--- config.mk ---
export PLATFORM = ihp-sg13g2
export DESIGN_NAME = qam16_symbol_feeder
export DESIGN_NICKNAME = d
export VERILOG_FILES = /design/src/rtl/qam16_symbol_feeder_pkg.sv /design/src/rtl/qam16_level_map.sv /design/src/rtl/qam16_symbol_feeder.sv
export SDC_FILE = /design/constraint.sdc
export NUM_CORES = 1
export LEC_CHECK = 0
export ABC_AREA = 1
export BUFFER_PORTS_ARGS = -buffer_cell sg13g2_buf_2
export CAP_MARGIN = 20
export CORE_MARGIN = 20
export CORE_UTILIZATION = 40
export CTS_CLUSTER_SIZE = 4
export DETAILED_ROUTE_END_ITERATION = 8
export GPL_ROUTABILITY_DRIVEN = 0
export SYNTH_ARGS = -nofsm -noshare
export SYNTH_HDL_FRONTEND = slang
export SYNTH_HIERARCHICAL = 1
export SYNTH_SLANG_ARGS = --single-unit
--- constraint.sdc ---
create_clock -name clk -period 1.21 [get_ports clk]
set_input_delay 0.0605 -clock clk [delete_from_list [all_inputs] [get_ports clk]]
set_output_delay 0.0605 -clock clk [all_outputs]
set_load 0.005 [all_outputs]
--- src/rtl/qam16_symbol_feeder_pkg.sv ---
// QAM16 symbol feeder: shared FSM encoding and Gray level table.
// Levels are stored as multiples of the unit amplitude AMP.
package qam16_symbol_feeder_pkg;

  typedef enum logic {
    IDLE = 1'b0,
    RUN  = 1'b1
  } state_t;

  localparam int SYMS_PER_SYM = 16;

  localparam int LVL_00 = -3;
  localparam int LVL_01 = -1;
  localparam int LVL_11 = 1;
  localparam int LVL_10 = 3;

endpackage

--- src/rtl/qam16_level_map.sv ---
// QAM16 Gray pair to signed level conversion.
// Purely combinational; one instance per rail.
module qam16_level_map #(
  parameter int width_sym = 16,
  parameter int AMP       = 8192
) (
  input  logic [1:0]           pair,
  output logic [width_sym-1:0] level
);
  import qam16_symbol_feeder_pkg::*;

  localparam logic [width_sym-1:0] L00 =
    width_sym'(LVL_00 * AMP);
  localparam logic [width_sym-1:0] L01 =
    width_sym'(LVL_01 * AMP);
  localparam logic [width_sym-1:0] L11 =
    width_sym'(LVL_11 * AMP);
  localparam logic [width_sym-1:0] L10 =
    width_sym'(LVL_10 * AMP);

  always_comb begin
    level = '0;
    unique case (1'b1)
      (pair == 2'b00): level = L00;
      (pair == 2'b01): level = L01;
      (pair == 2'b11): level = L11;
      (pair == 2'b10): level = L10;
    endcase
  end

endmodule

--- src/rtl/qam16_symbol_feeder.sv ---
// QAM16 symbol feeder: serial bits -> 16-sample I/Q symbols.
// One pending slot lets the next symbol load with no gap cycle.
module qam16_symbol_feeder #(
  parameter int width_sym = 16,
  parameter int width_sel = 4,
  parameter int AMP       = 8192
) (
  input  logic                 clk,
  input  logic                 rst,
  input  logic                 bit_in,
  input  logic                 bit_valid,
  output logic                 bit_ready,
  output logic [width_sym-1:0] data_i,
  output logic [width_sym-1:0] data_q,
  output logic [width_sel-1:0] sel,
  output logic                 start,
  output logic                 underrun
);
  import qam16_symbol_feeder_pkg::*;

  state_t state, state_n;

  // Three shifted bits; the 4th goes straight into pending.
  logic [2:0] collect;
  logic [1:0] cnt;
  logic [3:0] pending;
  logic       pending_full;
  logic       accept;
  logic       load;
  logic       last;

  logic [width_sym-1:0] lvl_i, lvl_q;
  logic [width_sym-1:0] data_i_n, data_q_n;
  logic [width_sel-1:0] sel_n;
  logic                 start_n, underrun_n;

  assign bit_ready = !pending_full;
  assign accept    = bit_valid && bit_ready;
  assign last      = (sel == '1);

  qam16_level_map #(
    .width_sym (width_sym),
    .AMP       (AMP)
  ) u_map_i (
    .pair  (pending[3:2]),
    .level (lvl_i)
  );

  qam16_level_map #(
    .width_sym (width_sym),
    .AMP       (AMP)
  ) u_map_q (
    .pair  (pending[1:0]),
    .level (lvl_q)
  );

  always_ff @(posedge clk or posedge rst) begin
    if (rst) begin
      collect      <= '0;
      cnt          <= '0;
      pending      <= '0;
      pending_full <= 1'b0;
    end else if (accept) begin
      if (cnt == 2'd3) begin
        pending      <= {collect, bit_in};
        pending_full <= 1'b1;
        cnt          <= '0;
        collect      <= '0;
      end else begin
        collect <= {collect[1:0], bit_in};
        cnt     <= cnt + 2'd1;
      end
    end else if (load) begin
      pending_full <= 1'b0;
    end
  end

  always_comb begin
    state_n    = state;
    load       = 1'b0;
    data_i_n   = data_i;
    data_q_n   = data_q;
    sel_n      = sel;
    start_n    = start;
    underrun_n = 1'b0;
    unique case (state)
      IDLE: begin
        start_n  = 1'b0;
        sel_n    = '0;
        data_i_n = '0;
        data_q_n = '0;
        if (pending_full) begin
          load     = 1'b1;
          state_n  = RUN;
          start_n  = 1'b1;
          data_i_n = lvl_i;
          data_q_n = lvl_q;
        end
      end
      RUN: begin
        start_n = 1'b1;
        sel_n   = sel + 1'b1;
        if (last) begin
          sel_n = '0;
          if (pending_full) begin
            load     = 1'b1;
            data_i_n = lvl_i;
            data_q_n = lvl_q;
          end else begin
            state_n    = IDLE;
            start_n    = 1'b0;
            data_i_n   = '0;
            data_q_n   = '0;
            underrun_n = 1'b1;
          end
        end
      end
    endcase
  end

  always_ff @(posedge clk or posedge rst) begin
    if (rst) begin
      state    <= IDLE;
      data_i   <= '0;
      data_q   <= '0;
      sel      <= '0;
      start    <= 1'b0;
      underrun <= 1'b0;
    end else begin
      state    <= state_n;
      data_i   <= data_i_n;
      data_q   <= data_q_n;
      sel      <= sel_n;
      start    <= start_n;
      underrun <= underrun_n;
    end
  end

endmodule
--- ihp-sg13g2_excerpts/config.mk ---
# Excerpt of ihp-sg13g2/config.mk
# A value set with ?= is a default, which the design's own settings replace.
export DONT_USE_CELLS += \
sg13g2_lgcp_1 \
sg13g2_sighold \
sg13g2_slgcp_1 \
sg13g2_dfrbp_2
export IO_PLACER_V ?= Metal2
export IO_PLACER_H ?= Metal3
export CORE_MARGIN ?= 17.5
export PLACE_DENSITY ?= 0.65
export MIN_ROUTING_LAYER    ?= Metal2
export MAX_ROUTING_LAYER    ?= Metal5
--- ihp-sg13g2_excerpts/tech.lef ---
# Excerpt of ihp-sg13g2/lef/sg13g2_tech.lef
LAYER Metal1
  TYPE ROUTING ;
  DIRECTION HORIZONTAL ;
  PITCH 0.42 ;
  WIDTH 0.16 ;
END Metal1
LAYER Metal2
  TYPE ROUTING ;
  DIRECTION VERTICAL ;
  PITCH 0.48 ;
  WIDTH 0.20 ;
END Metal2
LAYER Metal3
  TYPE ROUTING ;
  DIRECTION HORIZONTAL ;
  PITCH 0.42 ;
  WIDTH 0.20 ;
END Metal3
LAYER Metal4
  TYPE ROUTING ;
  DIRECTION VERTICAL ;
  PITCH 0.48 ;
  WIDTH 0.20 ;
END Metal4
LAYER Metal5
  TYPE ROUTING ;
  DIRECTION HORIZONTAL ;
  PITCH 0.42 ;
  WIDTH 0.20 ;
END Metal5
# Excerpt of ihp-sg13g2/lef/sg13g2_stdcell.lef
SITE CoreSite
  CLASS CORE ;
  SIZE 0.48 BY 3.78 ;
END CoreSite
--- ihp-sg13g2_excerpts/setRC.tcl ---
# Excerpt of ihp-sg13g2/setRC.tcl
# kohm/um and pF/um, for estimates until the routed wires are extracted.
set_layer_rc -layer Metal2 -resistance 2.53519E-03 -capacitance 1.69121E-04
set_layer_rc -layer Metal3 -resistance 1.54329E-03 -capacitance 1.82832E-04
set_layer_rc -layer Metal4 -resistance 6.31424E-04 -capacitance 1.66454E-04
set_layer_rc -layer Metal5 -resistance 6.84051E-04 -capacitance 8.57431E-05
set_wire_rc -signal -resistance 2.07259E-03 -capacitance 1.73072E-04
set_wire_rc -clock -resistance 2.48603E-03 -capacitance 1.44812E-04
--- ihp-sg13g2_excerpts/cells.lib ---
/* An excerpt, not the whole library; the values are those that the flow read. It holds, for a
   selection of cell families, the type with the most total area after synthesis. Some cells of the
   worst setup path after synthesis are included. Some of that path's arcs have their delay table,
   with only the index points near the path's slews and loads. Other cells, attributes and tables
   are omitted. */
/* ihp-sg13g2/lib/sg13g2_stdcell_typ_1p20V_25C.lib */
library (sg13g2_stdcell_typ_1p20V_25C) {
  delay_model : table_lookup;
  capacitive_load_unit (1,pf);
  leakage_power_unit : "1pW";
  time_unit : "1ns";
  voltage_unit : "1V";
  nom_temperature : 25;
  nom_voltage : 1.2;
  operating_conditions (sg13g2_stdcell_typ_1p20V_25C) {
    process : 1;
    temperature : 25;
    voltage : 1.2;
  }
  lu_table_template (TIMING_DELAY_7x7ds1) {
    variable_1 : input_net_transition;
    variable_2 : total_output_net_capacitance;
  }
  cell (sg13g2_buf_1) {
    area : 7.2576;
    cell_leakage_power : 110.317;
    pin (X) {
      direction : "output";
      function : "A";
      max_capacitance : 0.3;
    }
    pin (A) {
      direction : "input";
      capacitance : 0.00226339;
      rise_capacitance : 0.00229273;
      fall_capacitance : 0.00223405;
    }
  }
  cell (sg13g2_buf_8) {
    area : 23.5872;
    pin (X) {
      direction : "output";
      function : "A";
      max_capacitance : 2.4;
      timing () {
        related_pin : "A";
        timing_sense : positive_unate;
        timing_type : combinational;
        cell_rise (TIMING_DELAY_7x7ds1) {
          index_1 ("0.0186, 0.0966, 0.174");
          index_2 ("0.001, 0.1872, 0.312");
          values ( \
            "0.0558704, 0.128711, 0.172578", \
            "0.0936785, 0.167695, 0.211413", \
            "0.118276, 0.194256, 0.23788" \
          );
        }
      }
    }
    pin (A) {
      direction : "input";
      capacitance : 0.00856578;
      rise_capacitance : 0.00870885;
      fall_capacitance : 0.00842272;
    }
  }
  cell (sg13g2_dfrbpq_1) {
    area : 48.9888;
    cell_leakage_power : 510.516;
    pin (Q) {
      direction : "output";
      function : "IQ";
      max_capacitance : 0.3;
      timing () {
        related_pin : "CLK";
        timing_sense : non_unate;
        timing_type : rising_edge;
        cell_rise (TIMING_DELAY_7x7ds1) {
          index_1 ("0.0186, 0.0966, 0.174");
          index_2 ("0.001, 0.0234, 0.039");
          values ( \
            "0.156312, 0.221556, 0.264872", \
            "0.193883, 0.259702, 0.303134", \
            "0.219552, 0.28525, 0.328671" \
          );
        }
      }
    }
    pin (CLK) {
      direction : "input";
      capacitance : 0.00276968;
      rise_capacitance : 0.00296935;
      fall_capacitance : 0.00253673;
    }
    pin (D) {
      direction : "input";
      capacitance : 0.00141962;
      rise_capacitance : 0.00140953;
      fall_capacitance : 0.00142972;
    }
    pin (RESET_B) {
      direction : "input";
      capacitance : 0.00508666;
      rise_capacitance : 0.00509659;
      fall_capacitance : 0.00507838;
    }
    ff (IQ,IQN) {
      clear : "RESET_B'";
      clocked_on : "CLK";
      next_state : "D";
    }
  }
  cell (sg13g2_inv_1) {
    area : 5.4432;
    cell_leakage_power : 63.0032;
    pin (Y) {
      direction : "output";
      function : "!(A)";
      max_capacitance : 0.3;
    }
    pin (A) {
      direction : "input";
      capacitance : 0.00286745;
      rise_capacitance : 0.0029192;
      fall_capacitance : 0.00281571;
    }
  }
  cell (sg13g2_nand2_1) {
    area : 7.2576;
    cell_leakage_power : 81.2456;
    pin (Y) {
      direction : "output";
      function : "!(A*B)";
      max_capacitance : 0.3;
      timing () {
        related_pin : "A";
        timing_sense : negative_unate;
        timing_type : combinational;
        cell_rise (TIMING_DELAY_7x7ds1) {
          index_1 ("0.0186, 0.0966");
          index_2 ("0.001, 0.0234, 0.039");
          values ( \
            "0.022718, 0.0868603, 0.130096", \
            "0.0437056, 0.129513, 0.174291" \
          );
        }
      }
    }
    pin (A) {
      direction : "input";
      capacitance : 0.00288593;
      rise_capacitance : 0.00292764;
      fall_capacitance : 0.00284422;
    }
    pin (B) {
      direction : "input";
      capacitance : 0.00297812;
      rise_capacitance : 0.00309603;
      fall_capacitance : 0.0028602;
    }
  }
  cell (sg13g2_nand2_2) {
    area : 10.8864;
    pin (Y) {
      direction : "output";
      function : "!(A*B)";
      max_capacitance : 0.6;
      timing () {
        related_pin : "A";
        timing_sense : negative_unate;
        timing_type : combinational;
        cell_rise (TIMING_DELAY_7x7ds1) {
          index_1 ("0.0186, 0.0966");
          index_2 ("0.001, 0.0468");
          values ( \
            "0.0204448, 0.0866931", \
            "0.0389719, 0.129352" \
          );
        }
        cell_fall (TIMING_DELAY_7x7ds1) {
          index_1 ("0.0186, 0.0966");
          index_2 ("0.001, 0.0468, 0.078");
          values ( \
            "0.027759, 0.128487, 0.194985", \
            "0.0486642, 0.169885, 0.237191" \
          );
        }
      }
      timing () {
        related_pin : "B";
        timing_sense : negative_unate;
        timing_type : combinational;
        cell_fall (TIMING_DELAY_7x7ds1) {
          index_1 ("0.0186, 0.0966, 0.174");
          index_2 ("0.001, 0.0468");
          values ( \
            "0.0335398, 0.133185", \
            "0.0573555, 0.170153", \
            "0.0707263, 0.201703" \
          );
        }
      }
    }
    pin (A) {
      direction : "input";
      capacitance : 0.00559162;
      rise_capacitance : 0.00568422;
      fall_capacitance : 0.00549903;
    }
    pin (B) {
      direction : "input";
      capacitance : 0.00571313;
      rise_capacitance : 0.00595231;
      fall_capacitance : 0.00547395;
    }
  }
  cell (sg13g2_nor2b_2) {
    area : 12.7008;
    pin (Y) {
      direction : "output";
      function : "!(A+!B_N)";
      max_capacitance : 0.6;
      timing () {
        related_pin : "A";
        timing_sense : negative_unate;
        timing_type : combinational;
        cell_rise (TIMING_DELAY_7x7ds1) {
          index_1 ("0.0186, 0.0966, 0.174");
          index_2 ("0.001, 0.0468");
          values ( \
            "0.0307219, 0.166918", \
            "0.0513053, 0.202243", \
            "0.0617032, 0.235822" \
          );
        }
      }
    }
    pin (A) {
      direction : "input";
      capacitance : 0.00567165;
      rise_capacitance : 0.00582798;
      fall_capacitance : 0.00551533;
    }
    pin (B_N) {
      direction : "input";
      capacitance : 0.00268047;
      rise_capacitance : 0.00272502;
      fall_capacitance : 0.00263592;
    }
  }
}
* After elaboration in Yosys (flattened, before gate mapping)
Cells that the tools add are included.
Storage, ports and cells: register bits after elaboration 48, word-level logic and storage cells 52
Operators by class: $add $sub $neg 2, equal/unequal tests 10, muxes and demuxes 23, bitwise logic cells 1, reduce and logical (&&, ||, !) cells 7
Operator list (number):
- one-hot mux 16 bit (4 select lines) | 2
- 2-to-1 mux 16 bit | 4
- one-hot mux 16 bit (2 select lines) | 2
- equality test 2 bit, second input constant | 5
- 2-to-1 mux 1 bit | 9
- one-hot mux 4 bit (2 select lines) | 1
- adder 4 x 1 -> 4 bit, second input constant | 1
- equality test 2 x 1 -> 1 bit, second input constant | 2
- equality test 4 bit, second input constant | 1
- logical NOT 2 bit | 2
- 2-to-1 mux 4 bit | 1
- inequality test 2 x 1 -> 1 bit, second input constant | 2
- one-hot mux 1 bit (2 select lines) | 2
- AND reduction 2 bit | 2
- 2-to-1 mux 3 bit | 1
- adder 2 x 1 -> 2 bit, second input constant | 1
- 2-to-1 mux 2 bit | 1
- nonzero test 2 bit | 1
- logical AND 1 bit | 1
- logical NOT 1 bit | 1
- inverter 1 bit | 1

* Depth between registers and ports, before layout
word-level depth 5, depth in mapped cells 7

* Hierarchy
The synthesis kept the hierarchy.
Modules (own cells, without submodules):
- qam16_symbol_feeder | instances 1, cells each 267, area each 4042.5 µm², seq. area each 2351.5 µm²
- qam16_level_map | instances 2, cells each 18, area each 136.1 µm², seq. area each 0.0 µm²

* Least setup slack after synthesis
OpenSTA, ideal clock, no wires.
path kind reg-to-reg, start register sel[0], end register data_i[15], setup time 0.119 ns, data arrival time 0.713 ns, required time 1.091 ns, path slack 0.378 ns, stages on the path, launching flop included 8, period minus slack after synthesis 0.832 ns, cells stage by stage dfrbpq_1 nand2_2 nor2b_2 nand2_2 nand2_2 buf_8 nand2_1 nand2_1
Between the ends: word-level cells in the longest chain between the ends 2
Ends and longest elaborated chain:
- start, declared | RTL line qam16_symbol_feeder.sv:15 | output logic [width_sel-1:0] sel,
- start signal, assigned | RTL line qam16_symbol_feeder.sv:133 | sel <= sel_n;
- equality test 4 bit | RTL line qam16_symbol_feeder.sv:39 | assign last = (sel == '1);
- inequality test 2 x 1 -> 1 bit (no line)
- end signal, assigned | RTL line qam16_symbol_feeder.sv:131 | data_i <= data_i_n;
- end, declared | RTL line qam16_symbol_feeder.sv:13 | output logic [width_sym-1:0] data_i,
Every way passes these cells. A chain may end at the register's enable or synchronous reset.

* Worst setup path after layout
start register sel[0], end register data_i[10]
The elaborated chain is that of the path after synthesis.

* The excerpt's cells in the synthesized netlist
Instances and area:
- dfrbpq_1 | number 48, area of all instances 2351.5 µm²
- nand2_1 | number 103, area of all instances 747.5 µm²
- buf_1 | number 38, area of all instances 275.8 µm²
- inv_1 | number 42, area of all instances 228.6 µm²
- buf_8 | number 3, area of all instances 70.8 µm²
- nand2_2 | number 3, area of all instances 32.7 µm²
- nor2b_2 | number 1, area of all instances 12.7 µm²
- other types (12) | number 65, area of all instances 595.1 µm²
- total | number 303, area of all instances 4314.6 µm²

* Slew, load and delay along the worst setup path after synthesis
OpenSTA, ideal clock, no wires.
Start of the path: path kind reg-to-reg, launch clock arrival 0.0000 ns
Arcs:
- dfrbpq_1 | arc CLK->Q, edge in and out rise->rise, input slew 0.0000 ns, fanout 4, load capacitance 0.0170 pF, arc delay 0.1937 ns
- nand2_2 | arc B->Y, edge in and out rise->fall, input slew 0.0784 ns, fanout 2, load capacitance 0.0083 pF, arc delay 0.0694 ns
- nor2b_2 | arc A->Y, edge in and out fall->rise, input slew 0.0453 ns, fanout 3, load capacitance 0.0117 pF, arc delay 0.0707 ns
- nand2_2 | arc A->Y, edge in and out rise->fall, input slew 0.0698 ns, fanout 8, load capacitance 0.0236 pF, arc delay 0.0978 ns
- nand2_2 | arc A->Y, edge in and out fall->rise, input slew 0.0870 ns, fanout 7, load capacitance 0.0378 pF, arc delay 0.1070 ns
- buf_8 | arc A->X, edge in and out rise->rise, input slew 0.0970 ns, fanout 10, load capacitance 0.0293 pF, arc delay 0.1051 ns
- nand2_1 | arc A->Y, edge in and out rise->fall, input slew 0.0315 ns, fanout 1, load capacitance 0.0028 pF, arc delay 0.0419 ns
- nand2_1 | arc A->Y, edge in and out fall->rise, input slew 0.0314 ns, fanout 1, load capacitance 0.0014 pF, arc delay 0.0274 ns
At the end point: data arrival time 0.7130 ns, required time 1.0912 ns, path slack 0.3783 ns

==> impl_metrics.ini <==
[clock_tree]
cts_setup_buffers = 0
clock_path_buffers = 2
cts_tree = built
insertion_delay_ns = 0.24
cts.clk_slew.worst_paths_ns = 0.05
ctsRootBufferMaster = buf_4
numCtsBuffers = 9
htreeDepth = 3
cts.sinks = 48

[critical_path]
cpLargestDelayFamily = simple AND/OR/NAND/NOR gates
slowest_stage = dfrbpq_1
crit_type = register to register
rrSetupSlack_ns = 0.21
reg2reg_depth = 7
worstPathArrival_ns = 1.13
critPathMaxStageDelay_ns = 0.22
worst_setup_path_end_kind = register
path_buf_inv = 2
cp_max_fo = 8
cp.depth = 7
cp_cell_sequence = nand2_2, nor2b_2, nand2_2, buf_1, buf_1, nand3_1, nand2_1
r2r-start = sel[0]$_DFF_PP0_
required_ns = 1.33
r2r_end = data_i[10]$_DFFE_PP0P_
start_kind = register

[route]
wl_um = 6890
wl_per_cell_um = 18.8
postRouteAntennaNets = 0
drc_errors = 0
drt_iter0_markers = 64
avgViaCountPerCell = 4.93
first_pass_iters = 4
vias = 1806

[timing]
fmax_mhz = 995
hold_viol = 0
finalCriticalPeriod_ns = 1.00
slew_headroom_pct = 91.0
fanout_violations = 0
setup_violations = 0
tightest_slew_ns = 0.225
setup_tns_ns = 0
fin_crit_sh_pct = 83.0
fin_worst_skew_ns = 0.00739
slew_violations = 0
rsz0062_at_grt = no

[logic_synthesis]
synthDistinctLibCells = 19
seq_area_frac_synth_pct = 54.5
synth_top_area_share_pct = 54.5
syn_avg_cell_area_um2 = 14.2
yosysWarnings = 5
ys_ff_latch = 48
netlist_area_mm2 = 0.00431
synth_cells = 303
yosysTopAreaCell = dfrbpq_1
synth_area_leaders = dfrbpq_1, nand2_1, nand3_1

[min_path]
hp-class = input pin to register
hp-start = bit_valid
min_to = pending[0]$_DFFE_PP0P_
hold_depth = 4

[place]
portBuffers = 42
dp_hpwl_um = 5380
dp_cells = 356

[global_routing]
grtUsageTotal_pct = 4.89
grt_pass1_vias = 1802
antenna_found_initial = 0
overflow = 0
grt_first_pass_wirelength_um = 11100
grt_max_degree = 9

[floorplanning]
rows = 26
n_tap_cell = 0
ios = 43
design.die.area_mm2 = 0.0207
die_h_um = 144
die_w_um = 144
coreArea_mm2 = 0.0102
start_util_pct = 42.3

[finish]
insertedDiodeCount = 0
nets = 372
drive_gt1_share_pct = 15.8
syn2layout_area_growth_pct = 12.8
instances_no_fill = 366

[power_and_ir_drop]
power_leakage_nw = 348
power.density_mw_per_mm2 = 1100
finalPower_mw = 5.34
max-vdd-ir-drop_uv = 16400

[flow_run]
max_cap_viol_count = 0

[status]
status = complete, no violations
-- cell usage after synthesis --
master    instances
buf_1            38
nand2_2           3
dfrbpq_1         48
nand3_1          36
tiehi             2
nand2_1         103
o21ai_1           7
nor2b_2           1
xor2_1            3
nor2_1            5
nand2b_1          1
nor2b_1           2
buf_8             3
a21oi_1           1
tielo             2
buf_4             1
inv_1            42
nor3_1            3
buf_2             2
-- cell usage in the layout, fill, tap and decap left out --
cell	synthesis	final
nand2_2	3	3
nand2b_1	1	1
buf_1	38	28
dfrbpq_1	48	48
buf_2	2	45
nor2b_2	1	1
nand2_1	103	103
nor2_1	5	5
xor2_1	3	3
tielo	2	26
buf_4	1	9
nand3_1	36	36
o21ai_1	7	7
dlygate4sd3_1	0	1
a21oi_1	1	1
inv_1	42	42
nor2b_1	2	2
nor3_1	3	3
tiehi	2	2
-- metal layers --
layer	wire (µm)	global-route usage (%)	vias up
Metal1	-	-	1027
Metal2	3390	11.0	771
Metal3	3490	8.77	8
Metal4	15	0	0
Metal5	0	0	-
-- report_power, final --
group | total [mW] | internal (mW) | switching [mW]
clock | 0.615 | 0.274 | 0.342
sequential | 3.20 | 2.98 | 0.227
combinational | 1.52 | 0.669 | 0.855
total | 5.34 | 3.92 | 1.42
-- layout make-up --
class / count / area [µm²]
tie cells: 28 / 203
inverters: 42 / 229
flip-flops and latches: 48 / 2350
fillers: 632 / 5320
multi-input cells: 165 / 1330
clock buffers: 9 / 131
repair buffers: 74 / 628
-- tightest hold or removal path, delay by kind of cell --
kind	cells	cell delay (ns)
AOI/OAI and AO/OA	1	0.06
and+or+nand+nor	2	0.13
buffers and inverters	1	0.06
-- metrics by stage --
step	hold slack, ns	util [%]	instance area [µm²]	setup WS, ns
after floorplan	0.164	-	4490	0.103
after global placement	0.239	46.3	4720	0.271
after detailed placement	0.246	46.3	4720	0.203
after CTS	0.0909	47.8	4870	0.186
after global routing	0.101	47.8	4870	0.107
final	0.101	47.8	4870	0.205
-- cells by family after synthesis --
family | after synthesis | share of synthesized area, %
AND/OR/NAND/NOR | 154 | 28.0
other | 4 | 0.673
buffers and inverters | 86 | 14.1
AO/OA/AOI/OAI | 8 | 1.68
flip-flops | 48 | 54.5
XOR/XNOR | 3 | 1.01
-- worst max path at each step --
stage / startpoint / endpoint
global route: sel[0]$_DFF_PP0_ / data_q[6]$_DFFE_PP0P_
detailed placement: sel[0]$_DFF_PP0_ / data_q[6]$_DFFE_PP0P_
global placement: sel[0]$_DFF_PP0_ / data_q[6]$_DFFE_PP0P_
floorplan: rst / cnt[0]$_DFFE_PP0P_
finish: sel[0]$_DFF_PP0_ / data_i[10]$_DFFE_PP0P_
CTS: sel[0]$_DFF_PP0_ / data_q[6]$_DFFE_PP0P_
-- state kept, by name, summed over array words and instances, names as in the netlist --
signal / count
sel: 4
state: 1
pending: 4
underrun: 1
data_q: 16
cnt: 2
collect: 3
pending_full: 1
data_i: 16
-- what timing repair did --
action / in CTS / in global routing
resized for setup: 0 / 0
endpoints found under the hold margin: 2 / 0
hold buffers: 1 / 0
Power figures use the tool's default switching activity.
